$ cat config.mk
export PLATFORM = asap7
export DESIGN_NAME = alarm_response_sequencer
export DESIGN_NICKNAME = d
export VERILOG_FILES = /design/src/rtl/alarm_pkg.sv /design/src/rtl/alarm_interval_timer.sv /design/src/rtl/alarm_response_sequencer.sv
export SDC_FILE = /design/constraint.sdc
export NUM_CORES = 1
export LEC_CHECK = 0
export ABC_AREA = 1
export BUFFER_PORTS_ARGS = -buffer_cell BUFx2_ASAP7_75t_R
export CELL_PAD_IN_SITES_DETAIL_PLACEMENT = 1
export CELL_PAD_IN_SITES_GLOBAL_PLACEMENT = 1
export CORE_MARGIN = 3
export CORE_UTILIZATION = 51
export CORNER = WC
export DETAILED_ROUTE_END_ITERATION = 7
export GPL_ROUTABILITY_DRIVEN = 0
export PLACE_DENSITY = 0.84
export SYNTH_ARGS = -nofsm -noshare
export SYNTH_HDL_FRONTEND = slang
export SYNTH_SLANG_ARGS = --single-unit
$ cat constraint.sdc
# times in ps, capacitances in fF
create_clock -name clk -period 659 [get_ports clk]
set_input_delay 32.95 -clock clk [delete_from_list [all_inputs] [get_ports clk]]
set_output_delay 32.95 -clock clk [all_outputs]
set_load 0.5 [all_outputs]
$ cat src/rtl/alarm_pkg.sv
// Shared definitions for the alarm response sequencer: state codes, threat levels, timing helper.
// Latency: n/a (declarations only).
// Backpressure: n/a.
package alarm_pkg;

  typedef enum logic [2:0] {
    ST_DISARMED = 3'd0,
    ST_ARMED    = 3'd1,
    ST_WARN     = 3'd2,
    ST_ALARM    = 3'd3,
    ST_LOCKDOWN = 3'd4,
    ST_COOLDOWN = 3'd5
  } state_t;

  localparam logic [1:0] LVL_NONE = 2'd0;
  localparam logic [1:0] LVL_LOW  = 2'd1;
  localparam logic [1:0] LVL_HIGH = 2'd2;
  localparam logic [1:0] LVL_CRIT = 2'd3;

  localparam logic [7:0] INCIDENT_MAX = 8'hFF;

  function automatic int cycles_for(input int sec, input int rate);
    return sec * rate;
  endfunction

endpackage

$ cat src/rtl/alarm_interval_timer.sv
// Interval timer: counts cycles since the last clear and flags when 'limit' cycles have elapsed.
// Latency: expired rises during the limit-th cycle after clear (the clearing edge starts cycle 1).
// Backpressure: none; expired stays high until the next clear.
//
// Ports:
//   clk      system clock
//   rst_n    synchronous reset, active-low (counter to 0)
//   clear    restart the interval on this clock
//   limit    interval length in cycles (at most LIMIT)
//   expired  sticky flag, cleared only by clear/reset
module alarm_interval_timer #(
  parameter int LIMIT = 16
) (
  input  logic                   clk,
  input  logic                   rst_n,
  input  logic                   clear,
  input  logic [$clog2(LIMIT):0] limit,
  output logic                   expired
);

  localparam int W = $clog2(LIMIT) + 1;

  logic [W-1:0] cnt_q;

  // The count freezes once the limit is reached, which is what makes expired sticky.
  assign expired = (cnt_q >= limit);

  always_ff @(posedge clk) begin
    if (!rst_n) begin
      cnt_q <= '0;
    end else if (clear) begin
      // The first cycle of the new interval already counts as one elapsed cycle.
      cnt_q <= W'(1);
    end else if (!expired) begin
      cnt_q <= cnt_q + W'(1);
    end
  end

endmodule

$ cat src/rtl/alarm_response_sequencer.sv
// Latching escalation FSM that turns the hazard security_level into LED, siren and door-lock drive.
// Latency: state updates one clock after its cause; physical outputs follow state by one further clock.
// Backpressure: none; all inputs are sampled every cycle and disarm pulses that cannot act are dropped.
//
// Ports:
//   clk             system clock
//   rst_n           synchronous reset, active-low
//   security_level  0 none, 1 low, 2 high, 3 critical
//   arm             armed switch (level)
//   disarm          single-cycle operator disarm pulse
//   state           current FSM state code
//   led_warn        warning LED
//   siren           siren drive
//   door_lock       lock actuator, 1 = locked
//   incident_count  incidents since reset, saturating at 255
module alarm_response_sequencer
  import alarm_pkg::*;
#(
  parameter int CLOCK_RATE    = 100_000_000,
  parameter int BLINK_HZ      = 2,
  parameter int COOLDOWN_SEC  = 5,
  parameter int LOCK_HOLD_SEC = 10
) (
  input  logic       clk,
  input  logic       rst_n,
  input  logic [1:0] security_level,
  input  logic       arm,
  input  logic       disarm,
  output logic [2:0] state,
  output logic       led_warn,
  output logic       siren,
  output logic       door_lock,
  output logic [7:0] incident_count
);

  localparam int LOCK_CYC   = cycles_for(LOCK_HOLD_SEC, CLOCK_RATE);
  localparam int COOL_CYC   = cycles_for(COOLDOWN_SEC, CLOCK_RATE);
  localparam int DWELL_MAX  = (LOCK_CYC > COOL_CYC) ? LOCK_CYC : COOL_CYC;
  localparam int BLINK_HALF = CLOCK_RATE / (2 * BLINK_HZ);
  localparam int DW         = $clog2(DWELL_MAX) + 1;
  localparam int BW         = $clog2(BLINK_HALF) + 1;

  state_t          state_q;
  state_t          state_d;
  logic            state_chg;
  logic            incident_inc;
  logic            phase_q;
  logic            led_d;
  logic            siren_d;
  logic            lock_d;
  logic            dwell_exp;
  logic            blink_exp;
  logic [DW-1:0]   dwell_limit;

  assign state     = state_q;
  assign state_chg = (state_d != state_q);

  // A single dwell counter serves both timed states; its limit only changes
  // together with the state, which also restarts the count.
  assign dwell_limit = (state_q == ST_LOCKDOWN) ? DW'(LOCK_CYC) : DW'(COOL_CYC);

  alarm_interval_timer #(.LIMIT(DWELL_MAX)) u_dwell (
    .clk     (clk),
    .rst_n   (rst_n),
    .clear   (state_chg),
    .limit   (dwell_limit),
    .expired (dwell_exp)
  );

  // Free-running half-period timer: restarts on state entry and on each expiry.
  alarm_interval_timer #(.LIMIT(BLINK_HALF)) u_blink (
    .clk     (clk),
    .rst_n   (rst_n),
    .clear   (state_chg | blink_exp),
    .limit   (BW'(BLINK_HALF)),
    .expired (blink_exp)
  );

  // Next state, incident pulse and output drive for the current state.
  // Priority within each state: arm=0 > higher level > disarm.
  always_comb begin
    state_d      = state_q;
    incident_inc = 1'b0;
    led_d        = 1'b0;
    siren_d      = 1'b0;
    lock_d       = 1'b0;
    case (state_q)
      ST_DISARMED: begin
        if (arm) state_d = ST_ARMED;
      end
      ST_ARMED: begin
        if (!arm) begin
          state_d = ST_DISARMED;
        end else begin
          case (security_level)
            LVL_LOW:  state_d = ST_WARN;
            LVL_HIGH: state_d = ST_ALARM;
            LVL_CRIT: state_d = ST_LOCKDOWN;
            default:  state_d = ST_ARMED;
          endcase
          incident_inc = (security_level != LVL_NONE);
        end
      end
      ST_WARN: begin
        led_d = phase_q;
        if (!arm)                             state_d = ST_DISARMED;
        else if (security_level == LVL_CRIT)  state_d = ST_LOCKDOWN;
        else if (security_level == LVL_HIGH)  state_d = ST_ALARM;
        else if (disarm)                      state_d = ST_COOLDOWN;
      end
      ST_ALARM: begin
        led_d   = 1'b1;
        siren_d = phase_q;
        if (!arm)                             state_d = ST_DISARMED;
        else if (security_level == LVL_CRIT)  state_d = ST_LOCKDOWN;
        else if (disarm)                      state_d = ST_COOLDOWN;
      end
      ST_LOCKDOWN: begin
        led_d   = 1'b1;
        siren_d = 1'b1;
        lock_d  = 1'b1;
        // arm and level are deliberately ignored; an early disarm is simply lost.
        if (disarm && dwell_exp) state_d = ST_COOLDOWN;
      end
      ST_COOLDOWN: begin
        if (!arm)           state_d = ST_DISARMED;
        else if (dwell_exp) state_d = ST_ARMED;
      end
      default: begin
        state_d = ST_DISARMED;
      end
    endcase
  end

  always_ff @(posedge clk) begin
    if (!rst_n) begin
      state_q <= ST_DISARMED;
    end else begin
      state_q <= state_d;
    end
  end

  always_ff @(posedge clk) begin
    if (!rst_n) begin
      phase_q        <= 1'b1;
      led_warn       <= 1'b0;
      siren          <= 1'b0;
      door_lock      <= 1'b0;
      incident_count <= '0;
    end else begin
      if (state_chg) begin
        phase_q <= 1'b1;
      end else if (blink_exp) begin
        phase_q <= ~phase_q;
      end
      led_warn  <= led_d;
      siren     <= siren_d;
      door_lock <= lock_d;
      if (incident_inc && (incident_count != INCIDENT_MAX)) begin
        incident_count <= incident_count + 8'd1;
      end
    end
  end

endmodule

Yosys cells after proc, flatten, opt, wreduce, memory -nomap -nowiden
Cells that the tools add are included.

storage, ports and cells
  register bits after elaboration = 72
  input port bits = 6
  output and inout port bits = 14
  logic and storage cells = 60

operators by class
  $add $sub $neg = 3
  magnitude comparators = 2
  equal/unequal tests = 12
  mux-type cells = 23
  bitwise logic cells = 3
  reduce and logical (&&, ||, !) cells = 7

operators with widths
  kind                                                                      count
  3-bit two-way mux                                                         11
  31-bit by 1-bit adder with 31-bit output (second input constant)          1
  31-bit by 30-bit >= comparator with 1-bit output                          1
  30-bit two-way mux                                                        1
  26-bit by 1-bit adder with 26-bit output (second input constant)          1
  26-bit by 25-bit >= comparator with 1-bit output (second input constant)  1
  3-bit one-hot mux with 6 select lines                                     1
  3-bit one-hot mux with 3 select lines                                     1
  8-bit by 1-bit adder with 8-bit output (second input constant)            1
  8-bit != test (second input constant)                                     1
  1-bit two-way mux                                                         7
  3-bit by 2-bit equality test with 1-bit output (second input constant)    2
  3-bit equality test (second input constant)                               2
  2-bit OR reduction                                                        3
  2-bit equality test (second input constant)                               2
  1-bit one-hot mux with 2 select lines                                     2
  3-bit by 1-bit equality test with 1-bit output (second input constant)    1
  3-bit zero test                                                           1
  3-bit != test                                                             1
  2-bit by 1-bit equality test with 1-bit output (second input constant)    1
  1-bit logical AND                                                         2
  2-bit by 1-bit != test with 1-bit output (second input constant)          1
  2-bit != test (second input constant)                                     1
  1-bit inverter                                                            2
  other kinds (2)                                                           2

Depth between registers and ports, before layout
Gate-level depths: netlist (run 1).

  word-level depth = 9
  gate-level depth with buffers = 16
  gate-level depth less buffers = 14

Cells and area by module
Synthesis (run 1) repeated with hierarchy kept, for this count alone.

second synthesis, totals
  cell total of the unflattened synthesis = 917
  area, all modules = 108.519 µm²

modules (own cells, without submodules)
  module                           times used  cells each  area each (µm²)  sequential area each (µm²)
  alarm_interval_timer at u_blink  1           404         46.277           7.582
  alarm_interval_timer at u_dwell  1           371         45.169           9.040
  alarm_response_sequencer         1           142         17.073           4.374

Least setup slack after synthesis (run 1)
No wires, ideal clock.

  path kind = register to register
  from = register state_q[2], in the netlist state[2]
  to = register u_dwell.cnt_q[24]
  library setup time = 30.0 ps
  arrival = 568.8 ps
  data required time = 629.0 ps
  path slack = 60.2 ps
  cell stages (with the launch flop) = 15
  buffers on the path = 2
  period minus slack after synthesis = 598.8 ps
  path through = DFFHQNx1 INVx6 NAND3x2 BUFx12f OAI21x1 NAND2x2 NOR2x1 NAND2x1 OAI21x1 NOR2x2 BUFx3 AND3x1 AND2x2 NOR2x1 NOR3x2

on the way
  cells in the longest elaborated chain, start to end = 8
  elaborated cells on any way between the ends = 22
  those cells by class = order compare: 1; eq/ne: 6; mux: 12; reduce/logical: 3

ends and longest elaborated chain
  element                                                 RTL line                                                          source
  from (decl)                                             alarm_response_sequencer.sv:43                                    state_t state_q;
  from (signal assigned)                                  alarm_response_sequencer.sv:139                                   state_q <= state_d;
  3-bit equality test                                     alarm_response_sequencer.sv:60, alarm_response_sequencer.sv:87
  30-bit two-way mux                                      alarm_response_sequencer.sv:60                                    assign dwell_limit = (state_q == ST_LOCKDOWN) ? DW'(LOCK_CYC) : DW'(COOL_CYC);
  31-bit by 30-bit >= comparator with 1-bit output        alarm_interval_timer.sv:26                                        assign expired = (cnt_q >= limit);
  3-bit two-way mux or 1-bit logical AND (tied branches)  alarm_response_sequencer.sv:127, alarm_response_sequencer.sv:123
  3-bit two-way mux, on equally long branches             alarm_response_sequencer.sv:126, alarm_response_sequencer.sv:123
  3-bit one-hot mux with 6 select lines                   alarm_response_sequencer.sv:87                                    case (state_q)
  3-bit != test                                           alarm_response_sequencer.sv:56                                    assign state_chg = (state_d != state_q);
  2-bit OR reduction (no line)                            -
  to (signal assigned)                                    alarm_interval_timer.sv:35                                        cnt_q <= cnt_q + W'(1);
  to (decl)                                               alarm_interval_timer.sv:23                                        logic [W-1:0] cnt_q;

Several ways; a longest one is shown, not always the timed one.
A chain may end at the register's enable or synchronous reset.

Worst setup path after layout (run 1)
  from = register state_q[1], in the netlist state[1]
  to = register u_dwell.cnt_q[24]

Same word-level chain as after synthesis.

==> results of run 1 <==
-- power groups by stage --
stage	Combinational [mW]	Sequential, mW	Clock [mW]
global placement	0.0234	0.108	0
detailed placement	0.0238	0.108	0
finish	0.0240	0.104	0.0743
CTS	0.0239	0.104	0.0751
floorplan	0.0230	0.108	0
global route	0.0252	0.104	0.0786
-- registers in the layout, indices dropped and copies added (netlist names) --
name            count
u_dwell.cnt_q      31
incident_count      8
phase_q             1
siren               1
door_lock           1
state               3
u_blink.cnt_q      26
led_warn            1
-- worst min path at each step --
stage                 startpoint           endpoint  slack [ps]  depth (start not counted)
2_1_floorplan              rst_n   u_dwell.cnt_q[0]          69                          2
3_3_place_gp   incident_count[6]  incident_count[6]          78                          1
3_5_place_dp   incident_count[6]  incident_count[6]          80                          1
4_1_cts        security_level[0]           state[1]          11                          4
5_1_grt        security_level[0]           state[1]          11                          4
6_report       security_level[0]           state[1]          13                          4
-- through the flow --
stage | hold WS [ps] | setup slack, ps | power (mW) | util
after CTS | 11.04 | 8.458 | 0.2027 | 0.5593
after global routing | 10.68 | 0.5861 | 0.2074 | 0.5605
after global placement | 78.18 | 37.13 | 0.1312 | 0.5459
after detailed placement | 80.24 | 19.93 | 0.1316 | 0.5459
after floorplan | 69.24 | 60.21 | 0.1306 | -
final | 13.02 | 29.77 | 0.2019 | 0.5605
-- final cells by class --
cell class              count  area, um2  share of cell area
multi-input cells         388      47.62              0.5912
flip-flops and latches     72      21.00              0.2607
inverters                  91      4.082             0.05069
repair buffers             41      3.383             0.04200
well taps                  88      2.566             0.03186
clock buffers              12      1.589             0.01973
clock inverters             3     0.2624            0.003259
tie cells                   1    0.04374           0.0005431
-- metal layers --
| metal | wire length (um) | global-route usage |
|---|---|---|
| M7 | 0 | 0 |
| M6 | 0 | 0 |
| M5 | 16 | 0.01143 |
| M4 | 108 | 0.02240 |
| M3 | 658 | 0.1044 |
| M2 | 512 | 0.1048 |
-- worst max-delay path, stage by stage (launching register included) --
cell	delay (ps)
DFFHQNx1	115
NAND3x2	93
OAI21x1	46
NAND2x1	28
NOR2x1	29
NAND2x1	24
AOI21x1	31
NOR2x2	30
BUFx2	50
AND3x1	57
AND2x2	48
NOR2x1	28
NOR3x2	21
-- layout by cell type, fill, tap and decap left out, types with 2 or more instances in the layout --
cell type,n
NOR3x2,30
BUFx2,34
NAND2x1,53
BUFx4f,2
INVx6,2
DFFHQNx1,72
NOR2x2,21
INVx3,2
OA211x2,2
NOR3x1,4
NAND3x1,6
AO21x1,16
NAND2x2,4
OR5x1,2
OR4x1,8
XOR2x2,33
INVx2,2
AND3x1,22
OR3x1,17
NAND3x2,2
BUFx6f,5
INVx1,88
NOR2x1,60
AOI21x1,24
OR2x2,2
AND4x1,12
XNOR2x2,5
AND2x2,19
OA21x2,20
BUFx3,2
AO32x1,2
OAI21x1,23
BUFx4,9
-- cells by family after synthesis --
kind of cell,synth area share
flip-flops,0.2790
buffers and inverters,0.08758
XOR/XNOR,0.08099
AND/OR/NAND/NOR,0.4251
other,0.0005813
AO/OA/AOI/OAI,0.1267
-- what timing repair did --
item,CTS,global route
resized for setup,0,1
endpoints found under the setup margin,0,32
setup buffers,0,2
hold buffers,1,0
hold endpoints to repair,6,0
==> run_results.csv, run 1 <==
group,metric,value,unit
status,status,"finished clean",
sta,rsz0062_at_grt,"false",
job,drv_cap,0,
setup_path,rr_worst_depth,12,
logic_synthesis,synth_top_area_frac,0.2790,
floorplan,core_area,143.7,um2
route,wl_per_cell,1.862,um
clock_network,numCtsBuffers,9,
setup_path,cp.arrival,700,ps
place,portBuffers,19,
power,power_frac_comb,0.119,
logic_synthesis,async_reset_ff_frac,0,
cells_and_area,drive_gt1_frac,0.3240,
clock_network,cts_max_level,3,
logic_synthesis,synth.most_common_cell,"INVx1",
sta,fmax,1589,MHz
floorplan,die_w,18.15,um
sta,tightest_slew,185.7,ps
power,leakagePower,962.7,nW
sta,setup_viol,0,
cells_and_area,fill_cells,1003,
cells_and_area,fin_area,80.54,um2
power,clock_power_share,0.368,
global_routing,grt_max_degree,21,
logic_synthesis,yosys.area.top_type,"DFFHQNx1",
route,drc_errors,0,
power,swShare,0.2679,
cells_and_area,syn2layout_area_growth,7.034,%
sta,drv_slew,0,
setup_path,critPathKind,"reg2reg",
floorplan,fp-row-count,44,
setup_path,rr_startpoint,"state[1]",
floorplan,ioPinCount,20,
setup_path,required,730,ps
place,dpl.cell_count,678,
setup_path,endpoint_kind,"flop",
place,dp_hpwl,1047,um
floorplan,die_area,329.3,um2
setup_path,crit_end,"u_dwell.cnt_q[24]",
sta,clock_skew,7.612,ps
logic_synthesis,synth_fp_nets,575,
setup_path,cp_max_fo,13,
setup_path,start_kind,"flop",
cells_and_area,finalNetCount,610,
logic_synthesis,syn_area_per_cell,0.1322,um2
logic_synthesis,yosysWarningCount,1,
clock_network,clkSinkCount,72,
power,power_per_cell_area,2507,mW/mm2
global_routing,grt_overflow,0,
cells_and_area,instances_no_fill,696,
cells_and_area,diodes,0,
logic_synthesis,synth_flop_cell,"DFFHQNx1",
hold_path,min_path_type,"in2reg",
logic_synthesis,netlist_instances,569,
logic_synthesis,yosysSeqAreaShare,0.2790,
sta,finalSetupTns,0,ps
clock_network,clk_pin_slew_worst_paths,35,ps
power,p_switching,54.09,uW
route,wl,1296,um
route,vias,4462,
sta,fin_crit,629.2,ps
logic_synthesis,syn_area,75.25,um2
clock_network,tritoncts,"done",
floorplan,die_h,18.15,um
setup_path,cp-startpoint,"state[1]",
clock_network,insertion_delay,94,ps
route,drt_pass1_iterations,2,
clock_network,cts_root_buf,"BUFx4",
route,drtAntennaViolNets,0,
global_routing,grt_pass1_wl,2179,um
power,p_seq_frac,0.513,
logic_synthesis,ys_types,34,
logic_synthesis,synth_area_leaders,"DFFHQNx1, NOR3x2, XOR2x2",
setup_path,worst_r2r_endpoint,"u_dwell.cnt_q[24]",
route,drt_iter0_markers,70,
power,p_int,146.9,uW
sta,relSlewSlack,0.4195,
setup_path,reg2reg_slack,30,ps
power,vdd_drop_max,0.8972,mV
clock_network,cts.path.max_buffers,2,
sta,period_share,0.9548,
floorplan,initial_utilization,0.5236,
global_routing,grt_pass1_vias,4533,
sta,hold_violations,0,
logic_synthesis,synth_commonest_cells,"INVx1, DFFHQNx1, NOR2x1, NAND2x1, XOR2x2",
logic_synthesis,ys_seq_elements,72,
place,placed_area,78.44,um2
global_routing,grt_usage,0.05036,
route,viasPerCell,6.411,
Power figures use the tool's default switching activity.
==> run 2: changes to the inputs <==
CORE_UTILIZATION = 40   (was 51)
PLACE_DENSITY = 0.69   (was 0.84)
==> run 2 against run 1 <==
Against the previous run: power rose by 3.9%; first-iteration DRC count rose by 8.6%; non-clock buffer count fell by 5; critical endpoint is now u_dwell.cnt_q[28]; final area rose by 0.63%; die area rose by 18%; clock skew fell by 0.42 ps; count of clock-buffer cells in the layout fell by 1; sequential power barely moved; flip-flop and latch count did not move; clock power rose by 12%; sequential share of layout area fell by 0.15 points; setup slack got worse by 7.9 ps.
==> run_results.csv, run 2 (synthesis results as in run 1) <==
group,metric,value,unit
status,status,"finished clean",
clock_network,cts_max_level,3,
route,drt_pass1_iterations,3,
setup_path,cp_slowest_stage_delay,115,ps
cells_and_area,finalNetCount,605,
global_routing,grt_overflow,0,
sta,hold_violations,0,
sta,period_share,0.9668,
cells_and_area,reg_top3,"u_dwell.cnt_q x31, u_blink.cnt_q x26, incident_count x8",
clock_network,cts_setup_buffers,0,
power,leakagePower,967.7,nW
setup_path,crit_path_frequent_cell,"NOR2x2",
cells_and_area,fill_cells,1141,
floorplan,die_h,19.72,um
global_routing,use_m2,0.08916,
cells_and_area,instances_no_fill,702,
floorplan,die_w,19.72,um
power,vdd_drop_max,1.348,mV
sta,fmax,1570,MHz
floorplan,core_area,180.7,um2
setup_path,cp_max_fo,18,
clock_network,clkSinkCount,72,
cells_and_area,fin_area,81.05,um2
setup_path,critPathKind,"reg2reg",
global_routing,grt_usage,0.04327,
setup_path,rr_worst_depth,13,
cells_and_area,drive_gt1_frac,0.3212,
setup_path,cp.arrival,727,ps
floorplan,ioPinCount,20,
setup_path,worst_r2r_endpoint,"u_dwell.cnt_q[28]",
clock_network,clk_pin_slew_worst_paths,42,ps
global_routing,grt_max_degree,38,
clock_network,cts.path.max_buffers,2,
floorplan,initial_utilization,0.4163,
clock_network,cts_root_buf,"BUFx4",
setup_path,endpoint_kind,"flop",
route,wl_per_cell,1.872,um
cells_and_area,multi_input_area,47.62,um2
clock_network,insertion_delay,96,ps
setup_path,path_cells,"NAND2x2, NOR2x2, OAI21x1, NAND2x2, NOR2x1, NAND2x1, OAI21x1, NOR2x2, AOI21x1, AOI21x1, NAND3x2, BUFx8, NOR2x2",
sta,tightest_slew,174.3,ps
route,drt_iter0_markers,76,
setup_path,crit_slowest_cell,"DFFHQNx1",
setup_path,reg2reg_slack,22,ps
global_routing,grt_use_m3,0.08933,
clock_network,numCtsBuffers,9,
sta,drv_slew,0,
route,wl,1314,um
place,portBuffers,19,
hold_path,min_path_type,"in2reg",
job,drv_cap,0,
global_routing,top_usage_layer,"M3",
sta,clock_skew,7.196,ps
route,drtAntennaViolNets,0,
cells_and_area,syn2layout_area_growth,7.712,%
route,drc_errors,0,
place,dpl.cell_count,685,
sta,whs,9.307,ps
setup_path,required,749,ps
hold_path,holdPathEnd,"state[2]",
route,viasPerCell,6.299,
cells_and_area,final_common_cell,"INVx1",
global_routing,m4_usage,0.01879,
floorplan,die_area,388.7,um2
route,vias,4422,
global_routing,grt_pass1_vias,4584,
setup_path,cp-startpoint,"state[0]",
power,power_per_cell_area,2588,mW/mm2
cells_and_area,top_register,"u_dwell.cnt_q",
clock_network,tritoncts,"done",
cells_and_area,mostFrequentLayoutCells,"INVx1, DFFHQNx1, NOR2x1, NAND2x1, XOR2x2",
floorplan,fp-row-count,49,
place,dp_hpwl,1038,um
sta,fin_crit,637.1,ps
sta,relSlewSlack,0.4554,
global_routing,grt_pass1_wl,2214,um
sta,setup_viol,0,
cells_and_area,seqCellArea,21.01,um2
cells_and_area,largest_reg_flops,31,
cells_and_area,diodes,0,
hold_path,min-delay-start,"arm",
hold_path,hold_path_depth,4,
setup_path,rr_startpoint,"state[0]",
setup_path,start_kind,"flop",
sta,rsz0062_at_grt,"true",
place,placed_area,78.51,um2
==> run 2: how the worst max path moves through the flow <==
stage / depth (start not counted) / endpoint
3_3_place_gp: 13 / u_dwell.cnt_q[12]
2_1_floorplan: 14 / u_dwell.cnt_q[24]
4_1_cts: 13 / u_dwell.cnt_q[6]
3_5_place_dp: 13 / u_dwell.cnt_q[6]
6_report: 13 / u_dwell.cnt_q[28]
5_1_grt: 13 / u_dwell.cnt_q[12]
==> run 2: metal layers <==
metal	share of wire	wire (um)
M5	0.018	23
M7	0	0
M2	0.41	534
M4	0.072	94
M6	0	0
M3	0.50	661
==> run 2: per-stage QoR <==
stage	setup WS, ps	setup TNS, ps	power [mW]	utilization
floorplan	60.21	0	0.1306	-
global placement	33.96	0	0.1307	0.4344
detailed placement	19.52	0	0.1309	0.4344
CTS	11.11	0	0.2119	0.4475
global route	-9.274	-66.63	0.2163	0.4484
finish	21.87	0	0.2097	0.4484
==> run 2: report_power, final <==
| group | leakage, nW | internal [mW] | switching (mW) |
|---|---|---|---|
| sequential | 184 | 0.102 | 0.00104 |
| clock | 38.1 | 0.0403 | 0.0427 |
| combinational | 746 | 0.00648 | 0.0159 |
| total | 968 | 0.149 | 0.0597 |
==> run 2: repair_timing <==
item,4_1_cts,5_1_grt
endpoints found under the setup margin,0,49
gates resized for setup,0,6
hold endpoints to repair,7,0
hold buffers,1,0
==> run 2: area by class of cell <==
| class | instances | share of cell area |
|---|---|---|
| Multi-Input combinational cell | 388 | 0.5875 |
| Sequential cell | 72 | 0.2592 |
| Inverter | 91 | 0.05037 |
| Timing Repair Buffer | 36 | 0.03868 |
| Tap cell | 98 | 0.03526 |
| Clock buffer | 11 | 0.01925 |
| Clock inverter | 5 | 0.009174 |
| Tie cell | 1 | 0.0005397 |
==> run 2: worst max-delay path, delay by kind of cell, from the launching register on <==
family,cells,cell delay (ps)
flops,1,115
simple gates,8,279
buf+inv,1,73
compound gates,4,147
==> run 3: changes to the inputs <==
CELL_PAD_IN_SITES_DETAIL_PLACEMENT = 0   (was 1)
CELL_PAD_IN_SITES_GLOBAL_PLACEMENT = 2   (was 1)
CTS_BUF_LIST = BUFx16f_ASAP7_75t_R   (was default)
PLACE_DENSITY = 0.81   (was 0.69)
SYNTH_HIERARCHICAL = 1   (was default)
SYNTH_MINIMUM_KEEP_SIZE = 0   (was default)
==> run 3 against run 2 <==
Against the previous run: the run now ends with negative setup slack unresolved; synthesized cell count up 61%; via count increased by 60%; hold slack better by 14 ps; wire length increased by 40%; critical path type unchanged; largest cell class unchanged; highest routed layer unchanged.
==> run_results.csv, run 3 <==
group,metric,value,unit
status,status,"finished, violations left",
status,failed_checks,"negative setup slack",
sta,setup_ws,-77.19,ps
logic_synthesis,ys_types,42,
global_routing,use_m2,0.1052,
hold_path,min_path_type,"in2reg",
cells_and_area,fill_cells,1483,
cells_and_area,syn2layout_area_growth,15.32,%
power,power_per_cell_area,2345,mW/mm2
floorplan,die_w,22.47,um
setup_path,reg2reg_slack,-77,ps
setup_path,cp_max_fo,7,
setup_path,cp-startpoint,"state[1]",
clock_network,clk_pin_slew_worst_paths,18,ps
power,total_power,293.4,uW
global_routing,grt_use_m3,0.09465,
route,drt_pass1_iterations,2,
logic_synthesis,async_reset_ff_frac,0,
global_routing,grt_pass1_wl,3110,um
setup_path,start_kind,"flop",
place,dp_hpwl,1471,um
logic_synthesis,yosysWarningCount,34,
clock_network,numCtsBuffers,9,
cells_and_area,drive_gt1_frac,0.2870,
logic_synthesis,synth_flop_cell,"DFFHQNx1",
clock_network,cts_root_buf,"BUFx16f",
power,leakagePower,1552,nW
clock_network,insertion_delay,67,ps
clock_network,cts_max_level,3,
sta,clock_skew,5.229,ps
floorplan,initial_utilization,0.4081,
cells_and_area,top_register,"u_dwell/cnt_q",
cells_and_area,largest_reg_flops,31,
setup_path,rr_worst_depth,22,
power,vdd_drop_max,1.355,mV
logic_synthesis,synth_commonest_cells,"NOR2x1, INVx1, NAND2x1, AOI21x1, DFFHQNx1",
setup_path,worst_r2r_endpoint,"u_dwell/cnt_q[3]",
sta,drv_slew,0,
route,viasPerCell,5.761,
cells_and_area,mostFrequentLayoutCells,"NOR2x1, INVx1, NAND2x1, AOI21x1, BUFx2",
logic_synthesis,syn_area_per_cell,0.1183,um2
setup_path,endpoint_kind,"flop",
cells_and_area,final_common_cell,"NOR2x1",
logic_synthesis,synth.most_common_cell,"NOR2x1",
cells_and_area,diodes,0,
place,post-place-ws,-87.90,ps
cells_and_area,finalNetCount,1109,
logic_synthesis,yosys.area.top_type,"DFFHQNx1",
route,drt_iter0_markers,66,
floorplan,ioPinCount,20,
setup_path,crit_end,"u_dwell/cnt_q[3]",
clock_network,tritoncts,"done",
sta,period_share,1.117,
job,drv_cap,0,
setup_path,required,718,ps
global_routing,grt_pass1_vias,6668,
hold_path,hold_path_depth,3,
logic_synthesis,netlist_instances,917,
route,wl_per_cell,1.493,um
sta,setup_viol,57,
clock_network,postCtsHoldBufs,0,
logic_synthesis,synth_top_area_frac,0.1935,
logic_synthesis,synth_area_leaders,"DFFHQNx1, NOR2x1, XOR2x2",
route,vias,7075,
floorplan,fp-row-count,60,
logic_synthesis,syn_area,108.5,um2
global_routing,top_usage_layer,"M2",
sta,tightest_slew,214.0,ps
sta,fmax,1358,MHz
sta,hold_violations,0,
global_routing,m4_usage,0.01220,
setup_path,rr_startpoint,"state[1]",
route,wl,1834,um
global_routing,grt_overflow,0,
clock_network,cts.path.max_buffers,2,
floorplan,die_area,504.9,um2
global_routing,grt_usage,0.04579,
floorplan,die_h,22.47,um
clock_network,clkSinkCount,72,
logic_synthesis,yosysSeqAreaShare,0.1935,
place,portBuffers,19,
route,drtAntennaViolNets,0,
logic_synthesis,ys_seq_elements,72,
sta,fin_crit,736.2,ps
route,drc_errors,0,
setup_path,critPathKind,"reg2reg",
cells_and_area,reg_top3,"u_dwell/cnt_q x31, u_blink/cnt_q x26, incident_count x8",
floorplan,core_area,265.9,um2
setup_path,cp.arrival,796,ps
global_routing,grt_max_degree,46,
sta,relSlewSlack,0.3313,
sta,rsz0062_at_grt,"true",
## run 3: per-layer routing
layer	wire length (um)	vias up
M1	-	3148
M2	791	3780
M3	939	122
M4	80	25
M5	24	0
M6	0	0
M7	0	-
## run 3: through the flow
step	area, um2	setup TNS, ps	hold WS (ps)	util	std cells
after global routing	125.1	-5745	22.37	0.4706	1228
after detailed placement	118.9	-4489	97.14	0.4469	1197
after CTS	124.3	-4072	21.15	0.4674	1223
final	125.1	-3597	23.57	0.4706	1228
after global placement	118.9	-4269	96.32	0.4469	1197
after floorplan	113.9	-9404	36.63	-	1030
## run 3: power by group
part	internal [mW]	switching [mW]	total (mW)
combinational	0.0195	0.0248	0.0456
clock	0.0921	0.0497	0.142
sequential	0.104	0.00179	0.106
total	0.216	0.0763	0.293
## run 3: worst min path at each step
stage	slack (ps)	end	startpoint
final	24	incident_count[2]	rst_n
after CTS	21	incident_count[2]	rst_n
after global routing	22	incident_count[2]	rst_n
after global placement	96	incident_count[5]	rst_n
after detailed placement	97	incident_count[5]	rst_n
after floorplan	37	u_blink/cnt_q[0]	rst_n
## run 3: final cells by class
| type | count | area, um2 | area share |
|---|---|---|---|
| clock buffer | 11 | 3.528 | 0.02820 |
| tie | 115 | 5.030 | 0.04020 |
| sequential | 72 | 21.00 | 0.1678 |
| timing repair inverter | 2 | 0.2041 | 0.001631 |
| multi-input combinational | 672 | 76.49 | 0.6112 |
| clock inverter | 5 | 0.4228 | 0.003379 |
| timing repair buffer | 108 | 8.952 | 0.07154 |
| inverter | 123 | 6.022 | 0.04812 |
| tap | 120 | 3.499 | 0.02796 |
## run 3: kinds of logic after synthesis
kind of cell,share of synthesized area
and+or+nand+nor,0.3633
DFF,0.1935
xor gates and xnor gates,0.1080
buffers and inverters,0.1064
AOI/OAI and AO/OA,0.2280
other,0.0008061
## run 3: critical path, stage by stage (launching register included)
cell	delay [ps]
DFFHQNx1	90
NAND2x2	34
NOR2x2	40
BUFx6f	43
XOR2x2	45
NAND2x2	22
NOR2x2	20
NAND2x2	26
NOR3x1	22
AOI21x1	50
INVx8	21
INVx3	13
NOR3x1	16
OAI21x1	30
INVx1	26
OAI21x1	24
NAND2x1	21
NAND2x1	36
NOR2x2	31
BUFx6f	40
INVx6	19
AOI21x1	14
AND2x2	38
## run 3: what timing repair did
item / CTS / global route
cloned: 3 / 0
pin swaps: 14 / 13
setup endpoints to repair: 58 / 58
resized for setup: 25 / 16
setup buffers: 8 / 7
